This design was run with modified .lib files in place of the original ASAP7 PDK's. Gate delays, capacitances and power were changed (see the excerpt below), so these are not the results of the original ASAP7. The PDK's .lef, .gds and wire RC files are unchanged.

===== config.mk =====
export PLATFORM = asap7
export DESIGN_NAME = local_net_iface
export DESIGN_NICKNAME = d
export VERILOG_FILES = /design/src/rtl/local_net_iface_pkg.sv /design/src/rtl/local_net_iface_sync_fifo.sv /design/src/rtl/local_net_iface.sv
export SDC_FILE = /design/constraint.sdc
export NUM_CORES = 1
export LEC_CHECK = 0
export BC_NLDM_LIB_FILES = /design/modified/asap7sc7p5t_AO_RVT_FF_nldm_211120.lib /design/modified/asap7sc7p5t_INVBUF_RVT_FF_nldm_220122.lib /design/modified/asap7sc7p5t_OA_RVT_FF_nldm_211120.lib /design/modified/asap7sc7p5t_SIMPLE_RVT_FF_nldm_211120.lib /design/modified/asap7sc7p5t_SEQ_RVT_FF_nldm_220123.lib
export BUFFER_PORTS_ARGS = -buffer_cell BUFx2_ASAP7_75t_R
export CAP_MARGIN = 10
export CORE_MARGIN = 0.5
export CORE_UTILIZATION = 40
export CORNER = BC
export CTS_BUF_LIST = BUFx16f_ASAP7_75t_R
export DETAILED_ROUTE_END_ITERATION = 16
export GPL_TIMING_DRIVEN = 0
export MAX_ROUTING_LAYER = M5
export PLACE_DENSITY = 0.68
export SLEW_MARGIN = 40
export SYNTH_ARGS = -nofsm -noshare
export SYNTH_HDL_FRONTEND = slang
export SYNTH_HIERARCHICAL = 1
export SYNTH_MINIMUM_KEEP_SIZE = 0
export SYNTH_SLANG_ARGS = --single-unit

===== constraint.sdc =====
# times in ps, capacitances in fF
create_clock -name clk -period 730 [get_ports clk]
set_input_delay 73 -clock clk [delete_from_list [all_inputs] [get_ports clk]]
set_output_delay 73 -clock clk [all_outputs]
set_load 10 [all_outputs]

===== src/rtl/local_net_iface_pkg.sv =====
// Shared types and helpers for the local network interface.
// Holds the injection FSM encoding, the default link width and the link transfer rule.
package local_net_iface_pkg;

  typedef enum logic {
    IDLE  = 1'b0,
    OFFER = 1'b1
  } inj_state_e;

  localparam int DATA_SIZE_DEF = 8;

  // A word crosses a fill/empty link on the edge where both sides agree.
  function automatic logic link_xfer(input logic fill, input logic empty);
    return fill & empty;
  endfunction

endpackage


===== src/rtl/local_net_iface_sync_fifo.sv =====
// Synchronous FIFO with read/write pointers and an occupancy count.
// Push is ignored when full and pop is ignored when empty.
module local_net_iface_sync_fifo #(
  parameter int data_size = 8,
  parameter int depth     = 4
) (
  input  logic                 clk,
  input  logic                 rst_n,
  input  logic                 push_i,
  input  logic                 pop_i,
  input  logic [data_size-1:0] din_i,
  output logic [data_size-1:0] dout_o,
  output logic                 full_o,
  output logic                 empty_o
);

  localparam int AW = (depth > 1) ? $clog2(depth) : 1;
  localparam int CW = $clog2(depth + 1);

  logic [data_size-1:0] mem_q [depth];
  logic [AW-1:0]        wr_ptr_q, wr_ptr_d;
  logic [AW-1:0]        rd_ptr_q, rd_ptr_d;
  logic [CW-1:0]        cnt_q, cnt_d;
  logic                 do_push, do_pop;

  assign full_o  = (cnt_q == CW'(depth));
  assign empty_o = (cnt_q == '0);
  assign do_push = push_i & ~full_o;
  assign do_pop  = pop_i & ~empty_o;
  assign dout_o  = mem_q[rd_ptr_q];

  always_comb begin
    wr_ptr_d = wr_ptr_q;
    rd_ptr_d = rd_ptr_q;
    cnt_d    = cnt_q;
    if (do_push) begin
      wr_ptr_d = (wr_ptr_q == AW'(depth - 1)) ? '0 : wr_ptr_q + AW'(1);
    end
    if (do_pop) begin
      rd_ptr_d = (rd_ptr_q == AW'(depth - 1)) ? '0 : rd_ptr_q + AW'(1);
    end
    case ({do_push, do_pop})
      2'b10:   cnt_d = cnt_q + CW'(1);
      2'b01:   cnt_d = cnt_q - CW'(1);
      default: cnt_d = cnt_q;
    endcase
  end

  always_ff @(posedge clk) begin
    if (!rst_n) begin
      wr_ptr_q <= '0;
      rd_ptr_q <= '0;
      cnt_q    <= '0;
    end else begin
      wr_ptr_q <= wr_ptr_d;
      rd_ptr_q <= rd_ptr_d;
      cnt_q    <= cnt_d;
    end
  end

  // Storage carries data only, so it is left out of reset.
  always_ff @(posedge clk) begin
    if (do_push) begin
      mem_q[wr_ptr_q] <= din_i;
    end
  end

endmodule


===== src/rtl/local_net_iface.sv =====
// Network interface between a processing element and a router local port.
// Injection FIFO plus offer FSM toward the router, ejection FIFO toward the PE, transfer counters.
module local_net_iface
  import local_net_iface_pkg::*;
#(
  parameter int data_size = DATA_SIZE_DEF,
  parameter int inj_depth = 4,
  parameter int ej_depth  = 4,
  parameter int cnt_size  = 16
) (
  input  logic                 clk,
  input  logic                 rst_n,
  input  logic                 pe_valid_i,
  input  logic [data_size-1:0] pe_data_i,
  output logic                 pe_ready_o,
  output logic                 pe_valid_o,
  output logic [data_size-1:0] pe_data_o,
  input  logic                 pe_ready_i,
  output logic                 r_fill_o,
  output logic [data_size-1:0] r_data_o,
  input  logic                 r_empty_i,
  input  logic                 r_fill_i,
  input  logic [data_size-1:0] r_data_i,
  output logic                 r_empty_o,
  output logic [cnt_size-1:0]  tx_cnt_o,
  output logic [cnt_size-1:0]  rx_cnt_o
);

  localparam int OW = $clog2(inj_depth + 1);

  inj_state_e           state_q;
  logic [OW-1:0]        inj_occ_q, inj_occ_d;
  logic [cnt_size-1:0]  tx_cnt_q, rx_cnt_q;

  logic                 inj_push, inj_pop, inj_full, inj_empty, inj_more;
  logic [data_size-1:0] inj_head;
  logic                 ej_push, ej_pop, ej_full, ej_empty;
  logic [data_size-1:0] ej_head;

  local_net_iface_sync_fifo #(
    .data_size (data_size),
    .depth     (inj_depth)
  ) u_inj_fifo (
    .clk     (clk),
    .rst_n   (rst_n),
    .push_i  (inj_push),
    .pop_i   (inj_pop),
    .din_i   (pe_data_i),
    .dout_o  (inj_head),
    .full_o  (inj_full),
    .empty_o (inj_empty)
  );

  local_net_iface_sync_fifo #(
    .data_size (data_size),
    .depth     (ej_depth)
  ) u_ej_fifo (
    .clk     (clk),
    .rst_n   (rst_n),
    .push_i  (ej_push),
    .pop_i   (ej_pop),
    .din_i   (r_data_i),
    .dout_o  (ej_head),
    .full_o  (ej_full),
    .empty_o (ej_empty)
  );

  assign pe_ready_o = ~inj_full;
  assign inj_push   = pe_valid_i & pe_ready_o;
  assign r_fill_o   = (state_q == OFFER);
  assign r_data_o   = r_fill_o ? inj_head : '0;
  assign inj_pop    = link_xfer(r_fill_o, r_empty_i);

  // Staying in OFFER after a pop needs to know whether a word is left behind,
  // which full/empty alone cannot tell, so occupancy is tracked here.
  assign inj_more = inj_push | (inj_occ_q > OW'(1));

  always_comb begin
    inj_occ_d = inj_occ_q;
    case ({inj_push, inj_pop})
      2'b10:   inj_occ_d = inj_occ_q + OW'(1);
      2'b01:   inj_occ_d = inj_occ_q - OW'(1);
      default: inj_occ_d = inj_occ_q;
    endcase
  end

  always_ff @(posedge clk) begin
    if (!rst_n) begin
      inj_occ_q <= '0;
    end else begin
      inj_occ_q <= inj_occ_d;
    end
  end

  always_ff @(posedge clk) begin
    if (!rst_n) begin
      state_q  <= IDLE;
      tx_cnt_q <= '0;
    end else begin
      case (state_q)
        IDLE: begin
          if (!inj_empty) begin
            state_q <= OFFER;
          end
        end
        OFFER: begin
          if (inj_pop) begin
            tx_cnt_q <= tx_cnt_q + cnt_size'(1);
            if (!inj_more) begin
              state_q <= IDLE;
            end
          end
        end
        default: state_q <= IDLE;
      endcase
    end
  end

  assign r_empty_o  = ~ej_full;
  assign ej_push    = link_xfer(r_fill_i, r_empty_o);
  assign pe_valid_o = ~ej_empty;
  assign ej_pop     = pe_valid_o & pe_ready_i;
  assign pe_data_o  = pe_valid_o ? ej_head : '0;

  always_ff @(posedge clk) begin
    if (!rst_n) begin
      rx_cnt_q <= '0;
    end else if (ej_push) begin
      rx_cnt_q <= rx_cnt_q + cnt_size'(1);
    end
  end

  assign tx_cnt_o = tx_cnt_q;
  assign rx_cnt_o = rx_cnt_q;

endmodule


===== asap7_excerpts/config.mk =====
# Excerpt of asap7/config.mk
# A value set with ?= is a default, which the design's own settings replace.
export DONT_USE_CELLS          = *x1p*_ASAP7* *xp*_ASAP7*
export DONT_USE_CELLS          += SDF* ICG*
export PLACE_DENSITY ?= 0.60
export MIN_ROUTING_LAYER       ?= M2
export MIN_CLK_ROUTING_LAYER   ?= M4
export MAX_ROUTING_LAYER       ?= M7

===== asap7_excerpts/tech.lef =====
# Excerpt of asap7/lef/asap7_tech_1x_201209.lef
LAYER M2
  TYPE ROUTING ;
  DIRECTION HORIZONTAL ;
  WIDTH 0.018 ;
  PITCH 0.045 0.036 ;
END M2
LAYER M3
  TYPE ROUTING ;
  DIRECTION VERTICAL ;
  PITCH 0.036 ;
  WIDTH 0.018 ;
END M3
LAYER M4
  TYPE ROUTING ;
  DIRECTION HORIZONTAL ;
  PITCH 0.048 ;
  WIDTH 0.024 ;
END M4
LAYER M5
  TYPE ROUTING ;
  DIRECTION VERTICAL ;
  PITCH 0.048 ;
  WIDTH 0.024 ;
END M5
LAYER M6
  TYPE ROUTING ;
  DIRECTION HORIZONTAL ;
  PITCH 0.064 ;
  WIDTH 0.032 ;
END M6
LAYER M7
  TYPE ROUTING ;
  DIRECTION VERTICAL ;
  PITCH 0.064 ;
  WIDTH 0.032 ;
  TYPE ROUTING ;
  DIRECTION VERTICAL ;
END M7
# Excerpt of asap7/lef/asap7sc7p5t_28_R_1x_220121a.lef
SITE asap7sc7p5t
  CLASS CORE ;
  SIZE 0.054 BY 0.270 ;
END asap7sc7p5t

===== asap7_excerpts/setRC.tcl =====
# Excerpt of asap7/setRC.tcl
# kohm/um and fF/um, for estimates until the routed wires are extracted.
set_layer_rc -layer M2 -resistance 4.62311E-02 -capacitance 1.84542E-01
set_layer_rc -layer M3 -resistance 3.63251E-02 -capacitance 1.53955E-01
set_layer_rc -layer M4 -resistance 2.03083E-02 -capacitance 1.89434E-01
set_layer_rc -layer M5 -resistance 1.93005E-02 -capacitance 1.71593E-01
set_layer_rc -layer M6 -resistance 1.18619E-02 -capacitance 1.76146E-01
set_layer_rc -layer M7 -resistance 1.25311E-02 -capacitance 1.47030E-01
set_wire_rc -signal -resistance 3.23151E-02 -capacitance 1.73323E-01
set_wire_rc -clock -resistance 5.13971E-02 -capacitance 1.44549E-01

===== asap7_excerpts/modified/cells.lib =====
/* Modified .lib (not the original ASAP7 values) */
/* Excerpt of the modified library that the flow read. It holds, for a selection of cell families,
   the type with the most instances after synthesis of the first run. It also covers part of the
   worst setup path after layout of the first run. Some of that path's arcs have their delay table,
   with only the index points near the path's slews and loads. Of an arc's conditions, only those
   that set its delay on the path are kept. The other tables are samples, cut to their first index
   points. Units and nominal conditions, the same in each file, are given once. Everything else is
   left out. */
/* /design/modified/asap7sc7p5t_AO_RVT_FF_nldm_211120.lib (modified) */
library (asap7sc7p5t_AO_RVT_FF_nldm_211120) {
  delay_model : table_lookup;
  capacitive_load_unit (1,ff);
  leakage_power_unit : "1pW";
  time_unit : "1ps";
  voltage_unit : "1V";
  nom_voltage : 0.77;
  lu_table_template (delay_template_7x7_x1) {
    variable_1 : input_net_transition;
    variable_2 : total_output_net_capacitance;
  }
  power_lut_template (power_template_7x7_x1) {
    variable_1 : input_transition_time;
    variable_2 : total_output_net_capacitance;
  }
  cell (AO21x1_ASAP7_75t_R) {
    area : 0.08748;
    leakage_power () {
      value : 141.066;
    }
    pin (Y) {
      direction : output;
      function : "(A1 * A2) + (B)";
      max_capacitance : 46.08;
      timing () {
        related_pin : "B";
        timing_sense : positive_unate;
        timing_type : combinational;
        when : "(!A1 * A2)";
        cell_fall (delay_template_7x7_x1) {
          index_1 ("5, 10, 20");
          index_2 ("0.72, 1.44, 2.88");
          values ( \
            "13.4873, 15.452, 18.8652", \
            "14.4906, 16.4569, 19.8599", \
            "16.3704, 18.3561, 21.7797" \
          );
        }
      }
      internal_power () {
        related_pin : "B";
        when : "(!A1 * !A2)";
        rise_power (power_template_7x7_x1) {
          index_1 ("5, 10");
          index_2 ("0.72, 1.44");
          values ( \
            "0.151967, 0.159116", \
            "0.14467, 0.150553" \
          );
        }
      }
    }
    pin (A1) {
      direction : input;
      capacitance : 0.620008;
    }
    pin (A2) {
      direction : input;
      capacitance : 0.634173;
    }
    pin (B) {
      direction : input;
      capacitance : 0.634463;
    }
  }
}
/* /design/modified/asap7sc7p5t_INVBUF_RVT_FF_nldm_220122.lib (modified) */
library (asap7sc7p5t_INVBUF_RVT_FF_nldm_211120) {
  lu_table_template (delay_template_7x7_x1) {
    variable_1 : input_net_transition;
    variable_2 : total_output_net_capacitance;
  }
  cell (BUFx2_ASAP7_75t_R) {
    area : 0.0729;
    leakage_power () {
      value : 132.207;
    }
    pin (Y) {
      direction : output;
      function : "A";
      max_capacitance : 92.16;
      timing () {
        related_pin : "A";
        timing_sense : positive_unate;
        timing_type : combinational;
        cell_fall (delay_template_7x7_x1) {
          index_1 ("5, 10");
          index_2 ("5.76, 11.52, 23.04");
          values ( \
            "18.0615, 24.5176, 37.0342", \
            "19.5591, 26.0132, 38.5437" \
          );
        }
      }
    }
    pin (A) {
      direction : input;
      capacitance : 0.703991;
    }
  }
  cell (INVx1_ASAP7_75t_R) {
    area : 0.04374;
    leakage_power () {
      value : 60.34;
    }
    pin (Y) {
      direction : output;
      function : "!A";
      max_capacitance : 46.08;
      timing () {
        related_pin : "A";
        timing_sense : negative_unate;
        timing_type : combinational;
        cell_fall (delay_template_7x7_x1) {
          index_1 ("40, 80");
          index_2 ("5.76, 11.52");
          values ( \
            "28.0674, 42.1341", \
            "36.6957, 54.626" \
          );
        }
      }
    }
    pin (A) {
      direction : input;
      capacitance : 0.567484;
    }
  }
}
/* /design/modified/asap7sc7p5t_OA_RVT_FF_nldm_211120.lib (modified) */
library (asap7sc7p5t_OA_RVT_FF_nldm_211120) {
  lu_table_template (delay_template_7x7_x1) {
    variable_1 : input_net_transition;
    variable_2 : total_output_net_capacitance;
  }
  cell (OA211x2_ASAP7_75t_R) {
    area : 0.11664;
    leakage_power () {
      value : 159.311;
    }
    pin (Y) {
      direction : output;
      function : "(A1 * B * C) + (A2 * B * C)";
      max_capacitance : 92.16;
      timing () {
        related_pin : "C";
        timing_sense : positive_unate;
        timing_type : combinational;
        when : "(A1 * A2 * B)";
        cell_fall (delay_template_7x7_x1) {
          index_1 ("40, 80");
          index_2 ("1.44, 2.88, 5.76");
          values ( \
            "55.8358, 60.018, 66.5944", \
            "73.0801, 77.5299, 84.3869" \
          );
        }
      }
    }
    pin (A1) {
      direction : input;
      capacitance : 0.622341;
    }
    pin (A2) {
      direction : input;
      capacitance : 0.655982;
    }
    pin (B) {
      direction : input;
      capacitance : 0.50257;
    }
    pin (C) {
      direction : input;
      capacitance : 0.51435;
    }
  }
}
/* /design/modified/asap7sc7p5t_SIMPLE_RVT_FF_nldm_211120.lib (modified) */
library (asap7sc7p5t_SIMPLE_RVT_FF_nldm_250407) {
  lu_table_template (delay_template_7x7) {
    variable_1 : input_net_transition;
    variable_2 : total_output_net_capacitance;
  }
  power_lut_template (power_template_7x7) {
    variable_1 : input_transition_time;
    variable_2 : total_output_net_capacitance;
  }
  cell (AND2x2_ASAP7_75t_R) {
    area : 0.08748;
    pin (Y) {
      direction : output;
      function : "(A * B)";
      max_capacitance : 92.16;
      timing () {
        related_pin : "B";
        timing_sense : positive_unate;
        timing_type : combinational;
        cell_fall (delay_template_7x7) {
          index_1 ("5, 10");
          index_2 ("1.44, 2.88, 5.76");
          values ( \
            "13.9294, 16.1726, 19.993", \
            "15.5715, 17.8149, 21.6388" \
          );
        }
      }
    }
    pin (A) {
      direction : input;
      capacitance : 0.52594;
    }
    pin (B) {
      direction : input;
      capacitance : 0.53662;
    }
  }
  cell (AND3x1_ASAP7_75t_R) {
    area : 0.08748;
    cell_leakage_power : 99.9476;
    leakage_power () {
      value : 99.9476;
    }
    pin (Y) {
      direction : output;
      function : "(A * B * C)";
      max_capacitance : 46.08;
      internal_power () {
        related_pin : "C";
        rise_power (power_template_7x7) {
          index_1 ("5, 10");
          index_2 ("0.72, 1.44");
          values ( \
            "0.387474, 0.397996", \
            "0.376048, 0.386457" \
          );
        }
      }
    }
    pin (A) {
      direction : input;
      capacitance : 0.607589;
    }
    pin (B) {
      direction : input;
      capacitance : 0.569576;
    }
    pin (C) {
      direction : input;
      capacitance : 0.600238;
    }
  }
  cell (NAND2x1_ASAP7_75t_R) {
    area : 0.08748;
    cell_leakage_power : 76.6739;
    leakage_power () {
      value : 76.6739;
    }
    pin (Y) {
      direction : output;
      function : "(!A) + (!B)";
      max_capacitance : 46.08;
      timing () {
        related_pin : "A";
        timing_sense : negative_unate;
        timing_type : combinational;
        cell_rise (delay_template_7x7) {
          index_1 ("5, 10, 20");
          index_2 ("0.72, 1.44");
          values ( \
            "6.66925, 8.39119", \
            "8.07882, 9.81105", \
            "10.5731, 12.6342" \
          );
        }
      }
    }
    pin (A) {
      direction : input;
      capacitance : 1.35951;
    }
    pin (B) {
      direction : input;
      capacitance : 1.36149;
    }
  }
  cell (NOR2x1_ASAP7_75t_R) {
    area : 0.08748;
    cell_leakage_power : 48.1665;
    leakage_power () {
      value : 48.1665;
    }
    pin (Y) {
      direction : output;
      function : "(!A * !B)";
      max_capacitance : 46.08;
      timing () {
        related_pin : "A";
        timing_sense : negative_unate;
        timing_type : combinational;
        cell_rise (delay_template_7x7) {
          index_1 ("5, 10");
          index_2 ("0.72, 1.44, 2.88");
          values ( \
            "9.67885, 12.3736, 17.6442", \
            "11.4174, 14.1981, 19.4951" \
          );
        }
      }
    }
    pin (A) {
      direction : input;
      capacitance : 1.18749;
    }
    pin (B) {
      direction : input;
      capacitance : 1.20357;
    }
  }
  cell (OR3x1_ASAP7_75t_R) {
    area : 0.08748;
    cell_leakage_power : 65.526;
    leakage_power () {
      value : 65.526;
    }
    pin (Y) {
      direction : output;
      function : "(A) + (B) + (C)";
      max_capacitance : 46.08;
      timing () {
        related_pin : "A";
        timing_sense : positive_unate;
        timing_type : combinational;
        cell_rise (delay_template_7x7) {
          index_1 ("5, 10, 20");
          index_2 ("0.72, 1.44, 2.88");
          values ( \
            "14.479, 17.4958, 23.1504", \
            "16.5187, 19.5393, 25.2048", \
            "19.3047, 22.3689, 28.1119" \
          );
        }
      }
    }
    pin (A) {
      direction : input;
      capacitance : 0.673306;
    }
    pin (B) {
      direction : input;
      capacitance : 0.631583;
    }
    pin (C) {
      direction : input;
      capacitance : 0.665656;
    }
  }
  cell (XNOR2x2_ASAP7_75t_R) {
    area : 0.16038;
    cell_leakage_power : 243.897;
    leakage_power () {
      value : 243.897;
    }
    pin (Y) {
      direction : output;
      function : "(A * B) + (!A * !B)";
      max_capacitance : 92.16;
      timing () {
        related_pin : "A";
        timing_sense : non_unate;
        timing_type : combinational;
        cell_rise (delay_template_7x7) {
          index_1 ("5, 10, 20");
          index_2 ("1.44, 2.88, 5.76");
          values ( \
            "20.5279, 22.7727, 26.8028", \
            "21.6718, 23.9219, 27.9479", \
            "23.6738, 25.921, 29.9574" \
          );
        }
      }
    }
    pin (A) {
      direction : input;
      capacitance : 0.974016;
    }
    pin (B) {
      direction : input;
      capacitance : 0.912906;
    }
  }
}
/* /design/modified/asap7sc7p5t_SEQ_RVT_FF_nldm_220123.lib (modified) */
library (asap7sc7p5t_SEQ_RVT_FF_nldm_220123) {
  lu_table_template (delay_template_7x7) {
    variable_1 : input_net_transition;
    variable_2 : total_output_net_capacitance;
  }
  power_lut_template (passive_power_template_7x1) {
    variable_1 : input_transition_time;
  }
  cell (DFFHQNx1_ASAP7_75t_R) {
    area : 0.2916;
    leakage_power () {
      value : 256.187;
    }
    pin (QN) {
      direction : output;
      function : "IQN";
      max_capacitance : 46.08;
      timing () {
        related_pin : "CLK";
        timing_sense : non_unate;
        timing_type : rising_edge;
        cell_rise (delay_template_7x7) {
          index_1 ("5, 10");
          index_2 ("5.76, 11.52");
          values ( \
            "58.8804, 77.0729", \
            "60.6586, 78.866" \
          );
        }
      }
    }
    pin (CLK) {
      direction : input;
      capacitance : 0.51157;
      internal_power () {
        when : "(!D * !QN)";
        fall_power (passive_power_template_7x1) {
          index_1 ("5, 10, 20");
          values ( \
            "1.45988, 1.44809, 1.4376" \
          );
        }
      }
    }
    pin (D) {
      direction : input;
      capacitance : 0.608923;
    }
    ff (IQN,IQNN) {
      clocked_on : "CLK";
      next_state : "!D";
    }
  }
}

The following results are with the modified .lib, not the original.
# Word level (Yosys, flattened, before mapping)
# Memories as Yosys holds them, arrays and structs flattened. A register that Yosys moved wholly into a read port is not among the register bits.
# Cells that the tools add are included.
# Widths: inputs -> output; s select.
# totals
in_bits	22
ram_bits	64
ff_bits	50
n_memories	2
out_inout_bits	52
# memory_table
memory	words	word_bits	rd	rd_ports_with_merged_regs	wr	line_no	source
u_ej_fifo.mem_q	4	8	1	1	1	local_net_iface_sync_fifo.sv:20	logic [data_size-1:0] mem_q [depth];
u_inj_fifo.mem_q	4	8	1	1	1	local_net_iface_sync_fifo.sv:20	
# op_classes
add_sub_neg	12
eq_ne	12
n_reduce_logical	6
n_lt_le_gt_ge	1
muxes	21
n_bitwise	14
# ops
operator	n
$add 16x1->16 const B	2
$pmux 3 s2	3
$mux 2	8
$mux 8	2
$eq 2x2->1 const B	7
$add 3x1->3 const B	3
$sub 3x1->3 const B	3
$add 2x1->2 const B	4
$and 1x1->1	8
$mux 1	7
$eq 2x1->1 const B	3
$eq 3x3->1 const B	2
$logic_not 3->1	2
$reduce_bool 2->1	3
$not 1->1	5
$gt 3x1->1 const B	1
$pmux 1 s2	1
$reduce_and 2->1	1
$or 1x1->1	1

# Depth between registers and ports, before layout
# Gate-level depths: netlist of the first run.
# logic_depth
word_depth	7
depth_mapped	9
ltp_nobuf	8

# Modules after synthesis
# Netlist of the first run, hierarchy kept.
# modules_own_cells
mod	cells_per_inst	instances	seq_area_each_um2	area_per_inst_um2
local_net_iface_sync_fifo at u_ej_fifo	228	1	11.956	28.839
local_net_iface_sync_fifo at u_inj_fifo	229	1	11.956	28.825
local_net_iface	223	1	10.498	26.536

# Worst setup path before layout of the first run
# OpenSTA, ideal clock, no wires.
# synth_path
kind	register to register
from	reg u_ej_fifo.cnt_q[0]
to	mem u_ej_fifo.mem_q[3][0]
t_arrival_ps	266.3
path_buffers	2
period_less_slack_ps	283.3
path_stages_with_launch	10
setup_ps	17.0
required_time_ps	713.0
setup_slack_ps	446.7
cell_sequence	DFFHQNx1 NAND2x2 NOR2x1 INVx1 AND2x2 OA211x2 BUFx6f BUFx12f NOR2x1 AO21x2
# synth_between
elab_chain_len	6
# synth_rtl
element	line_no	source
from (decl)	local_net_iface_sync_fifo.sv:23	logic [CW-1:0] cnt_q, cnt_d;
from (signal assigned)	local_net_iface_sync_fifo.sv:57	cnt_q <= cnt_d;
$eq 3x3->1	local_net_iface_sync_fifo.sv:26	assign full_o = (cnt_q == CW'(depth));
net ej_full	local_net_iface.sv:37	logic ej_push, ej_pop, ej_full, ej_empty;
$not 1->1	local_net_iface.sv:119	assign r_empty_o = ~ej_full;
net r_empty_o	local_net_iface.sv:24	output logic r_empty_o,
$and 1x1->1	local_net_iface_pkg.sv:14	return fill & empty;
net ej_push	local_net_iface.sv:37	
$and 1x1->1	local_net_iface_sync_fifo.sv:28	assign do_push = push_i & ~full_o;
$mux 1	local_net_iface_sync_fifo.sv:63	if (do_push) begin
$mux 1 (not written as such)	local_net_iface_sync_fifo.sv:64	mem_q[wr_ptr_q] <= din_i;
to (decl)	local_net_iface_sync_fifo.sv:20	
# The timed path passes the listed nets, and every way through them passes these cells.

# Cells and area after synthesis of the first run, for the excerpt's cell types
# synth_cells_by_type
cell	n	area_um2
DFFHQNx1	118	34.409
INVx1	105	4.593
AO21x1	75	6.561
AND3x1	66	5.774
NAND2x1	52	4.549
AND2x2	36	3.149
NOR2x1	34	2.974
OA211x2	26	3.033
OR3x1	20	1.750
BUFx2	15	1.094
XNOR2x2	11	1.764
other types (25)	122	14.551
all cells	680	84.200

# Slew, load and delay along the final worst setup path of the first run
# Loads are pin plus wire capacitance. Wire resistance can move a delay away from a plain table lookup.
# layout_path_start
kind	register to output
launch_clk_at_ps	46.3
# layout_path_arcs
cell	pins	edge_in_out	wire_delay_in_ps	input_transition_ps	load_fF	arc_delay_ps	t_out_ps
DFFHQNx1	CLK -> QN	rise -> rise	0.0	7.8	7.31	64.3	110.5
INVx1	A -> Y	rise -> fall	0.9	59.8	6.79	35.0	146.4
OA211x2	C -> Y	fall -> fall	0.5	47.9	0.69	57.0	203.9
AO21x1	B -> Y	fall -> fall	0.1	14.0	0.76	15.3	219.3
AND2x2	B -> Y	fall -> fall	0.1	7.6	0.77	13.7	233.1
BUFx2	A -> Y	fall -> fall	0.1	6.8	10.09	23.0	256.1
# layout_path_end
t_arrival_ps	256.9
required_time_ps	657.0
setup_slack_ps	400.1

The following results are with the modified .lib, not the original.
==> qor.yml, run 1 <==
run_status:
  status: "finished, final reports clean"
place:
  hpwl_um: 1030
  pre_cts_slack_ps: 445
  portBuffers: 73
  gp_congestion: 0.601
  dpl.cell_count: 859
detailed_routing:
  vias: 5704
  ant_nets: 0
  drc: 0
  via_per_inst: 6.40
  finalWirelength_um: 1470
  dr.pass1.iters: 2
  routedWlPerCell_um: 1.65
  drtIter0Drc: 110
worst_setup_path:
  r2r_end: "rx_cnt_o[13]"
  cp_cell_sequence: "INVx1, OA211x2, AO21x1, AND2x2, BUFx2"
  worstSetupStartpointType: "flip-flop"
  critPathMaxFanout: 9
  worst-path-stages: 5
  max_stage_delay_ps: 64
  r2r-start: "u_ej_fifo/cnt_q[0]"
  regToRegSetupSlack_ps: 445
  critPathKind: "reg2out"
  critPathTopFamily: "compound AO/OA/AOI/OAI gates"
  setup.worst_path.end: "pe_data_o[1]"
  crit_required_ps: 657
  crit_path_top_delay_cell: "DFFHQNx1"
  critPathBufInv: 2
  end_kind: "primary output"
  reg2regPathDepth: 6
  cp.arrival_ps: 257
sta:
  finalMaxSlewViolations: 0
  min_period_over_period: 0.452
  slew_headroom: 0.805
  rsz0062_at_grt: "false"
  tns_ps: 0
  max_freq_mhz: 3030
  setup_ws_ps: 400
  min_period_ps: 330
  hold_viol: 0
  setup_violations: 0
  worst_pin_slew_ps: 62.4
  skew_ps: 9.01
die:
  num_rows: 53
  die_y_um: 15.5
  core_um2: 206
  die_w_um: 15.5
  initial_core_util: 0.408
  dieArea_um2: 240
  ios: 74
run:
  drv_cap: 0
synthesis:
  avgSynthCellArea_um2: 0.124
  yosysSeqAreaShare: 0.409
  async_flop_share: 0
  ys_ff_latch: 118
  yosysUniqueCellTypes: 36
  syn_nets: 702
  synth_cells: 680
  yosys_warnings: 34
  synth-main-ff-cell: "DFFHQNx1"
  syn_area_um2: 84.2
clocking:
  cts.path.max_buffers: 2
  cts_tree: "built"
  cts_resized: 0
  cts_root_buf: "BUFx16f"
  numCtsBuffers: 17
  hold_buffers: 0
  clock_sinks: 118
  htree_levels: 4
  worstSkewPairLatency_ps: 48
  clk_pin_slew_ps: 8
  post-cts-setup-buffers: 0
power:
  peakVddDrop_uv: 4730
  leakagePower_nw: 101
  p_per_area_nw_per_um2: 15200
finish:
  area_growth_syn_to_layout_pct: 18.9
  drive_gt1_frac: 0.359
  antenna_cells: 0
  instances_no_fill: 891
  final_nets: 794
global_routing:
  m2_usage: 0.189
  grt_start_max_net_pins: 23
  grt_busiest_layer: "M2"
  overflow: 0
  grt_pass1_wl_um: 2430
  grt.total_usage: 0.0996
  grt_util_m3: 0.143
  grt_pass1_vias: 5391
  m4_usage: 0.0249
min_path:
  worstHoldPathType: "in2reg"
## per-layer routing
layer / wire (um) / vias up
M3: 686 / 219
M4: 87 / 39
M7: 0 / -
M6: 0 / 0
M1: - / 2400
M2: 662 / 3046
M5: 30 / 0
## placed cells by master, fill, tap and decap left out, drive strengths merged, types with 12 or more instances in the layout
cell	netlist	layout
AO21	84	84
AND2	38	38
OAI21	12	12
OA21	21	21
OR3	26	26
DFFHQN	118	118
NOR2	38	38
OR2	15	15
AND3	69	69
OA211	26	26
BUF	34	127
NAND2	56	56
INV	107	118
## area by class of cell
| type | instances | area [um^2] |
|---|---|---|
| Timing Repair Buffer | 73 | 5.32 |
| Tap cell | 106 | 3.09 |
| Multi-Input combinational cell | 421 | 41.1 |
| Sequential cell | 118 | 34.4 |
| Clock buffer | 20 | 6.42 |
| Fill cell | 1099 | 106 |
| Inverter | 107 | 4.72 |
| Buffer | 34 | 4.01 |
| Clock inverter | 12 | 1.12 |
## kinds of logic after synthesis
group | share of synthesized area
flops | 0.409
simple gates | 0.279
compound gates | 0.182
buf+inv | 0.104
xor+xnor | 0.0267
## cells in the mapped netlist (2+ instances only)
cell type | count | area share
OAI21x1 | 12 | 0.017
BUFx12f | 4 | 0.012
XNOR2x2 | 11 | 0.021
AO21x1 | 75 | 0.078
AOI21x1 | 7 | 0.0097
OR4x2 | 2 | 0.0028
NAND2x1 | 52 | 0.054
DFFHQNx1 | 118 | 0.41
OR2x6 | 2 | 0.0042
AND3x1 | 66 | 0.069
NOR2x2 | 4 | 0.0069
BUFx3 | 5 | 0.0052
AOI22x1 | 2 | 0.0035
AND3x2 | 3 | 0.0036
OR3x4 | 2 | 0.0031
XOR2x2 | 3 | 0.0057
AO21x2 | 9 | 0.011
AND2x4 | 2 | 0.0035
AND2x2 | 36 | 0.037
INVx1 | 105 | 0.055
NAND2x2 | 4 | 0.0069
OA211x2 | 26 | 0.036
BUFx2 | 15 | 0.013
BUFx6f | 9 | 0.016
NOR2x1 | 34 | 0.035
OR3x2 | 4 | 0.0048
OR4x1 | 5 | 0.0061
OR5x1 | 5 | 0.0069
OA21x2 | 21 | 0.025
OR3x1 | 20 | 0.021
OR2x2 | 12 | 0.012
## power by group
group	switching [mW]	total (mW)	leakage, nW	internal [mW]
Clock	0.134	0.609	11.1	0.475
Combinational	0.0893	0.230	57.9	0.141
Sequential	0.0334	0.686	31.8	0.653
Total	0.257	1.53	101	1.27
## worst reg2reg max path, stage by stage (launching register included)
cell      delay, ps
DFFHQNx1         62
NAND2x2          21
NOR2x1           27
OR4x1            68
OR5x1            59
XNOR2x2          23
AND2x2           14
## worst min path at each step
| stage | from | to | slack (ps) | cells after the start |
|---|---|---|---|---|
| finish | r_data_i[1] | u_ej_fifo/mem_q[0][1] | 37 | 2 |
| global route | r_data_i[1] | u_ej_fifo/mem_q[0][1] | 37 | 2 |
| CTS | r_data_i[1] | u_ej_fifo/mem_q[0][1] | 37 | 2 |
| detailed placement | u_ej_fifo/mem_q[2][1] | u_ej_fifo/mem_q[2][1] | 41 | 1 |
| global placement | u_ej_fifo/mem_q[2][1] | u_ej_fifo/mem_q[2][1] | 41 | 1 |
| floorplan | u_ej_fifo/mem_q[2][1] | u_ej_fifo/mem_q[2][1] | 40 | 1 |
## state kept, by name, summed over array words and instances, names as in the netlist, named ones only
name,count
u_ej_fifo/mem_q,32
u_inj_fifo/mem_q,32
rx_cnt_o,16
tx_cnt_o,16
inj_occ_q,3
u_ej_fifo/cnt_q,3
u_inj_fifo/cnt_q,3
u_ej_fifo/rd_ptr_q,2
u_ej_fifo/wr_ptr_q,2
u_inj_fifo/rd_ptr_q,2
u_inj_fifo/wr_ptr_q,2
r_fill_o,1
## per-stage QoR
step                      total power [mW]  cell area [um^2]  utilization  hold WS [ps]
final                                 1.53               100        0.485          36.8
after CTS                             1.53               100        0.485          37.0
after global placement               0.927              92.6        0.449          41.0
after floorplan                      0.898              84.2            -          40.2
after global routing                  1.55               100        0.485          36.7
after detailed placement             0.928              92.6        0.449          41.4
No activity file was read; power rests on OpenSTA's default activity.
==> run 2, diff against run 1 <==
- clock period: 730 -> 315 ps (I/O delays scaled with it)
The following results are with the modified .lib, not the original.
==> qor.yml, run 2 (synthesis gave the netlist of run 1 again) <==
global_routing:
  grt_start_max_net_pins: 23  # unchanged
  grt_pass1_vias: 5433  # was 5391
  grt.total_usage: 0.0996  # about the same
  grt_pass1_wl_um: 2440  # was 2430 um
  overflow: 0  # unchanged
detailed_routing:
  finalWirelength_um: 1470  # about the same
  wl_m2_um: 655  # was 662 um
  drtIter0Drc: 110  # unchanged
  dr_wl_m4_um: 96  # was 87 um
  dr.pass1.iters: 2  # unchanged
  wl_m3_um: 689  # was 686 um
  vias: 5730  # was 5704
  ant_nets: 0  # unchanged
  routedWlPerCell_um: 1.63  # was 1.65 um
  via_per_inst: 6.35  # was 6.40
  drc: 0  # unchanged
finish:
  reg.largest.list: "u_ej_fifo/mem_q: 32 flops, u_inj_fifo/mem_q: 32 flops"  # unchanged
  layout_commonest_cell: "DFFHQNx1"  # unchanged
  instances_no_fill: 902  # was 891
  area_growth_syn_to_layout_pct: 19.9  # was 18.9%
  final_nets: 805  # was 794
  antenna_cells: 0  # unchanged
  layout_common_cells: "DFFHQNx1 (118), INVx1 (106), BUFx2 (99)"  # was DFFHQNx1 (118), INVx1 (106), BUFx2 (88)
  drive_gt1_frac: 0.368  # was 0.359
sta:
  rsz0062_at_grt: "false"  # unchanged
  slew_headroom: 0.803  # was 0.805
  hold_viol: 0  # unchanged
  worst_pin_slew_ps: 62.9  # was 62.4 ps
  hold_slack_ps: 0.233  # was 36.8 ps
  max_freq_mhz: 3470
  finalMaxSlewViolations: 0  # unchanged
  skew_ps: 9.00  # was 9.01 ps
  setup_ws_ps: 26.6  # was 400 ps
  min_period_over_period: 0.916
  tns_ps: 0  # unchanged
  min_period_ps: 288
  setup_violations: 0  # unchanged
clocking:
  clk_pin_slew_ps: 8  # about the same
  htree_levels: 4  # unchanged
  numCtsBuffers: 17  # unchanged
  cts.path.max_buffers: 2  # unchanged
  post-cts-setup-buffers: 0  # unchanged
  worstSkewPairLatency_ps: 48  # about the same
  clock_sinks: 118  # unchanged
  cts_root_buf: "BUFx16f"  # unchanged
  cts_tree: "built"  # unchanged
place:
  pre_cts_slack_ps: 29.7  # was 445 ps
  dpl.cell_count: 859  # unchanged
  hpwl_um: 1030  # unchanged
  gp_congestion: 0.601  # unchanged
  portBuffers: 73  # unchanged
min_path:
  holdPathStages: 2  # unchanged
  holdPathEnd: "u_ej_fifo/mem_q[0][6]"  # was u_ej_fifo/mem_q[0][1]
  worstHoldPathType: "in2reg"  # unchanged
  min_from: "r_data_i[6]"  # was r_data_i[1]
worst_setup_path:
  cp.arrival_ps: 257  # about the same
  end_kind: "primary output"  # unchanged
  r2r_end: "rx_cnt_o[13]"  # unchanged
  crit_required_ps: 284  # was 657 ps
  critPathBufInv: 2  # unchanged
  critPathTopFamily: "compound AO/OA/AOI/OAI gates"  # unchanged
  critPathMaxFanout: 9  # unchanged
  cp_cell_sequence: "INVx1, OA211x2, AO21x1, AND2x2, BUFx2"  # unchanged
  max_stage_delay_ps: 64  # about the same
  regToRegSetupSlack_ps: 30  # was 445 ps
  reg2regPathDepth: 6  # unchanged
  critPathKind: "reg2out"  # unchanged
  crit_path_top_delay_cell: "DFFHQNx1"  # unchanged
  worstSetupStartpointType: "flip-flop"  # unchanged
  r2r-start: "u_ej_fifo/cnt_q[0]"  # unchanged
power:
  leakagePower_nw: 102  # was 101 nW
  peakVddDrop_uv: 11000  # was 4730 uV
  fin_total_pwr_mw: 3.54  # was 1.53 mW
  p_per_area_nw_per_um2: 35100  # was 15200 nW/um^2
run:
  drv_cap: 0  # unchanged
die:
  ios: 74  # unchanged
  core_um2: 206  # unchanged
  dieArea_um2: 240  # unchanged
  num_rows: 53  # unchanged
  initial_core_util: 0.408  # unchanged
  die_y_um: 15.5  # unchanged
  die_w_um: 15.5  # unchanged
run_status:
  status: "finished, final reports clean"  # unchanged
## run 2: cell types whose count changed in the layout (fill, tap and decap cells not counted)
cell,previous run,this run
BUFx2,88,99
## run 2: worst max-delay path by stage
stage               slack, ps                     to  depth (start not counted)
floorplan                  32  u_ej_fifo/mem_q[3][0]                          9
global placement           30           rx_cnt_o[13]                          6
detailed placement         30           rx_cnt_o[13]                          6
CTS                        27           pe_data_o[1]                          5
global route               20           pe_data_o[1]                          5
finish                     27           pe_data_o[1]                          5
## run 2: repair_timing
item	CTS	global route
resized for setup	0	0
hold endpoints to repair	15	1
hold buffers	10	1
## run 2: layout make-up
type,count,area (um^2)
clock buffer,20,6.42
sequential,118,34.4
tap,106,3.09
fill,1101,105
inverter,107,4.72
multi-input combinational,421,41.1
clock inverter,12,1.12
timing repair buffer,84,6.12
buffer,34,4.01
## run 2: report_power, final
part	internal, mW	switching (mW)	total (mW)
combinational	0.331	0.208	0.538
clock	1.10	0.312	1.41
sequential	1.51	0.0775	1.59
total	2.94	0.597	3.54
## run 2: metrics by stage
stage | util | instance area [um^2]
6_report | 0.489 | 101
5_1_grt | 0.489 | 101
4_1_cts | 0.489 | 101
3_5_place_dp | 0.449 | 92.6
3_3_place_gp | 0.449 | 92.6
2_1_floorplan | - | 84.2
## run 2: layer usage
layer	GRT usage	part of all wire	vias up
M1	-	-	2422
M2	0.189	0.45	3027
M3	0.143	0.47	240
M4	0.0249	0.065	41
M5	0.0190	0.020	0
M6	-	0	0
M7	-	0	-
==> run 3, diff against run 2 <==
- BUFFER_PORTS_ARGS: -buffer_cell BUFx2_ASAP7_75t_R -> -buffer_cell BUFx3_ASAP7_75t_R
The following results are with the modified .lib, not the original.
==> qor.yml, run 3 (synthesis gave the netlist of run 1 again) <==
worst_setup_path:
  reg2regPathDepth: 6  # unchanged
  crit_path_top_delay_cell: "OR5x1"  # was DFFHQNx1
  crit_required_ps: 353  # was 284 ps
  critPathTopFamily: "simple AND/OR/NAND/NOR gates"  # was compound AO/OA/AOI/OAI gates
  regToRegSetupSlack_ps: 32  # was 30 ps
  worst-path-stages: 6  # was 5
  setup.worst_path.end: "tx_cnt_o[14]"  # was pe_data_o[1]
  end_kind: "flip-flop"  # was primary output
  r2r_end: "tx_cnt_o[14]"  # was rx_cnt_o[13]
  worstSetupStartpointType: "flip-flop"  # unchanged
  r2r-start: "tx_cnt_o[1]"  # was u_ej_fifo/cnt_q[0]
  critPathLaunch: "tx_cnt_o[1]"
  cp_cell_sequence: "OR3x1, OR5x1, BUFx3, OR5x1, OR3x1, AND3x2"  # was INVx1, OA211x2, AO21x1, AND2x2, BUFx2
  cp.arrival_ps: 321  # was 257 ps
  max_stage_delay_ps: 60  # was 64 ps
  critPathMaxFanout: 9  # unchanged
  critPathKind: "reg2reg"  # was reg2out
  critPathBufInv: 1  # was 2
clocking:
  cts_root_buf: "BUFx16f"  # unchanged
  clock_sinks: 118  # unchanged
  hold_buffers: 16  # was 10
  post-cts-setup-buffers: 0  # unchanged
  cts_resized: 0  # unchanged
  clk_pin_slew_ps: 10  # was 8 ps
  numCtsBuffers: 17  # unchanged
  worstSkewPairLatency_ps: 48  # about the same
  cts_tree: "built"  # unchanged
  cts.path.max_buffers: 2  # unchanged
  htree_levels: 4  # unchanged
detailed_routing:
  vias: 5600  # was 5730
  finalWirelength_um: 1470  # about the same
  via_per_inst: 6.17  # was 6.35
  ant_nets: 0  # unchanged
  routedWlPerCell_um: 1.62  # was 1.63 um
  dr.pass1.iters: 4  # was 2
  drc: 0  # unchanged
  drtIter0Drc: 116  # was 110
die:
  ios: 74  # unchanged
  initial_core_util: 0.408  # unchanged
  die_w_um: 15.5  # unchanged
  die_y_um: 15.5  # unchanged
  core_um2: 206  # unchanged
  num_rows: 53  # unchanged
  dieArea_um2: 240  # unchanged
sta:
  max_freq_mhz: 3540  # was 3470 MHz
  finalMaxSlewViolations: 0  # unchanged
  rsz0062_at_grt: "false"  # unchanged
  tns_ps: 0  # unchanged
  min_period_ps: 283  # was 288 ps
  setup_violations: 0  # unchanged
  skew_ps: 7.46  # was 9.00 ps
  hold_viol: 0  # unchanged
  min_period_over_period: 0.898  # was 0.916
  slew_headroom: 0.809  # was 0.803
  worst_pin_slew_ps: 61.1  # was 62.9 ps
finish:
  layout_common_cells: "DFFHQNx1 (118), INVx1 (106), BUFx3 (78)"  # was DFFHQNx1 (118), INVx1 (106), BUFx2 (99)
  layout_commonest_cell: "DFFHQNx1"  # unchanged
  antenna_cells: 0  # unchanged
  fill_cells: 1064  # was 1101
  final_nets: 810  # was 805
  reg.largest.list: "u_ej_fifo/mem_q: 32 flops, u_inj_fifo/mem_q: 32 flops"  # unchanged
  final_cell_area_um2: 103  # was 101 um^2
  drive_gt1_frac: 0.372  # was 0.368
  area_growth_syn_to_layout_pct: 22.3  # was 19.9%
place:
  hpwl_um: 1020  # was 1030 um
  portBuffers: 73  # unchanged
  place_area_um2: 93.7  # was 92.6 um^2
  gp_congestion: 0.597  # was 0.601
power:
  p_per_area_nw_per_um2: 34800  # was 35100 nW/um^2
  peakVddDrop_uv: 11100  # was 11000 uV
  leakagePower_nw: 106  # was 102 nW
global_routing:
  grt_pass1_wl_um: 2430  # was 2440 um
  grt.total_usage: 0.100  # was 0.0996
  grt_pass1_vias: 5433  # unchanged
  grt_start_max_net_pins: 23  # unchanged
  overflow: 0  # unchanged
run_status:
  status: "finished, final reports clean"  # unchanged
run:
  drv_cap: 0  # unchanged
min_path:
  worstHoldPathType: "in2reg"  # unchanged
[run 3: stage by stage]
step                      hold WS [ps]  utilization  setup slack [ps]  cells  power [mW]
final                             5.05        0.499              32.2    907        3.58
after floorplan                   29.7            -              31.7    680        2.08
after global routing              3.29        0.499              21.7    907        3.64
after CTS                         2.99        0.499              31.0    907        3.59
after global placement            40.9        0.454              29.3    859        2.16
after detailed placement          41.8        0.454              29.8    859        2.16
[run 3: cell type report]
type | instances | area [um^2] | area share
plain buffers | 34 | 4.01 | 0.0389
flip-flops and latches | 118 | 34.4 | 0.334
multi-input cells | 421 | 41.1 | 0.399
repair buffers | 89 | 7.55 | 0.0733
clock buffers | 20 | 6.42 | 0.0623
inverters | 107 | 4.72 | 0.0459
well taps | 106 | 3.09 | 0.0300
clock inverters | 12 | 1.75 | 0.0170
[run 3: worst min path at each step]
stage | startpoint | end | slack [ps] | cells past startpoint
after global routing | r_fill_i | rx_cnt_o[0] | 3 | 3
final | r_empty_i | tx_cnt_o[0] | 5 | 3
after detailed placement | u_ej_fifo/mem_q[2][1] | u_ej_fifo/mem_q[2][1] | 42 | 1
after CTS | r_empty_i | tx_cnt_o[0] | 3 | 3
after global placement | u_ej_fifo/mem_q[2][1] | u_ej_fifo/mem_q[2][1] | 41 | 1
after floorplan | rst_n | rx_cnt_o[0] | 30 | 1
[run 3: tightest hold or removal path: cells and delay by family]
family                 cells  cell delay, ps
AOI/OAI and AO/OA          1              12
and+or+nand+nor            1              11
buffers and inverters      1              10
[run 3: routing by layer]
metal | up-vias | wire length, um | GRT usage
M6 | 0 | 0 | -
M1 | 2432 | - | -
M4 | 45 | 85 | 0.0275
M2 | 2909 | 660 | 0.186
M7 | - | 0 | -
M3 | 214 | 693 | 0.145
M5 | 0 | 33 | 0.0202
[run 3: power breakdown]
group,switching [mW],total (mW),internal (mW)
sequential,0.0769,1.59,1.51
combinational,0.209,0.554,0.345
clock,0.329,1.44,1.11
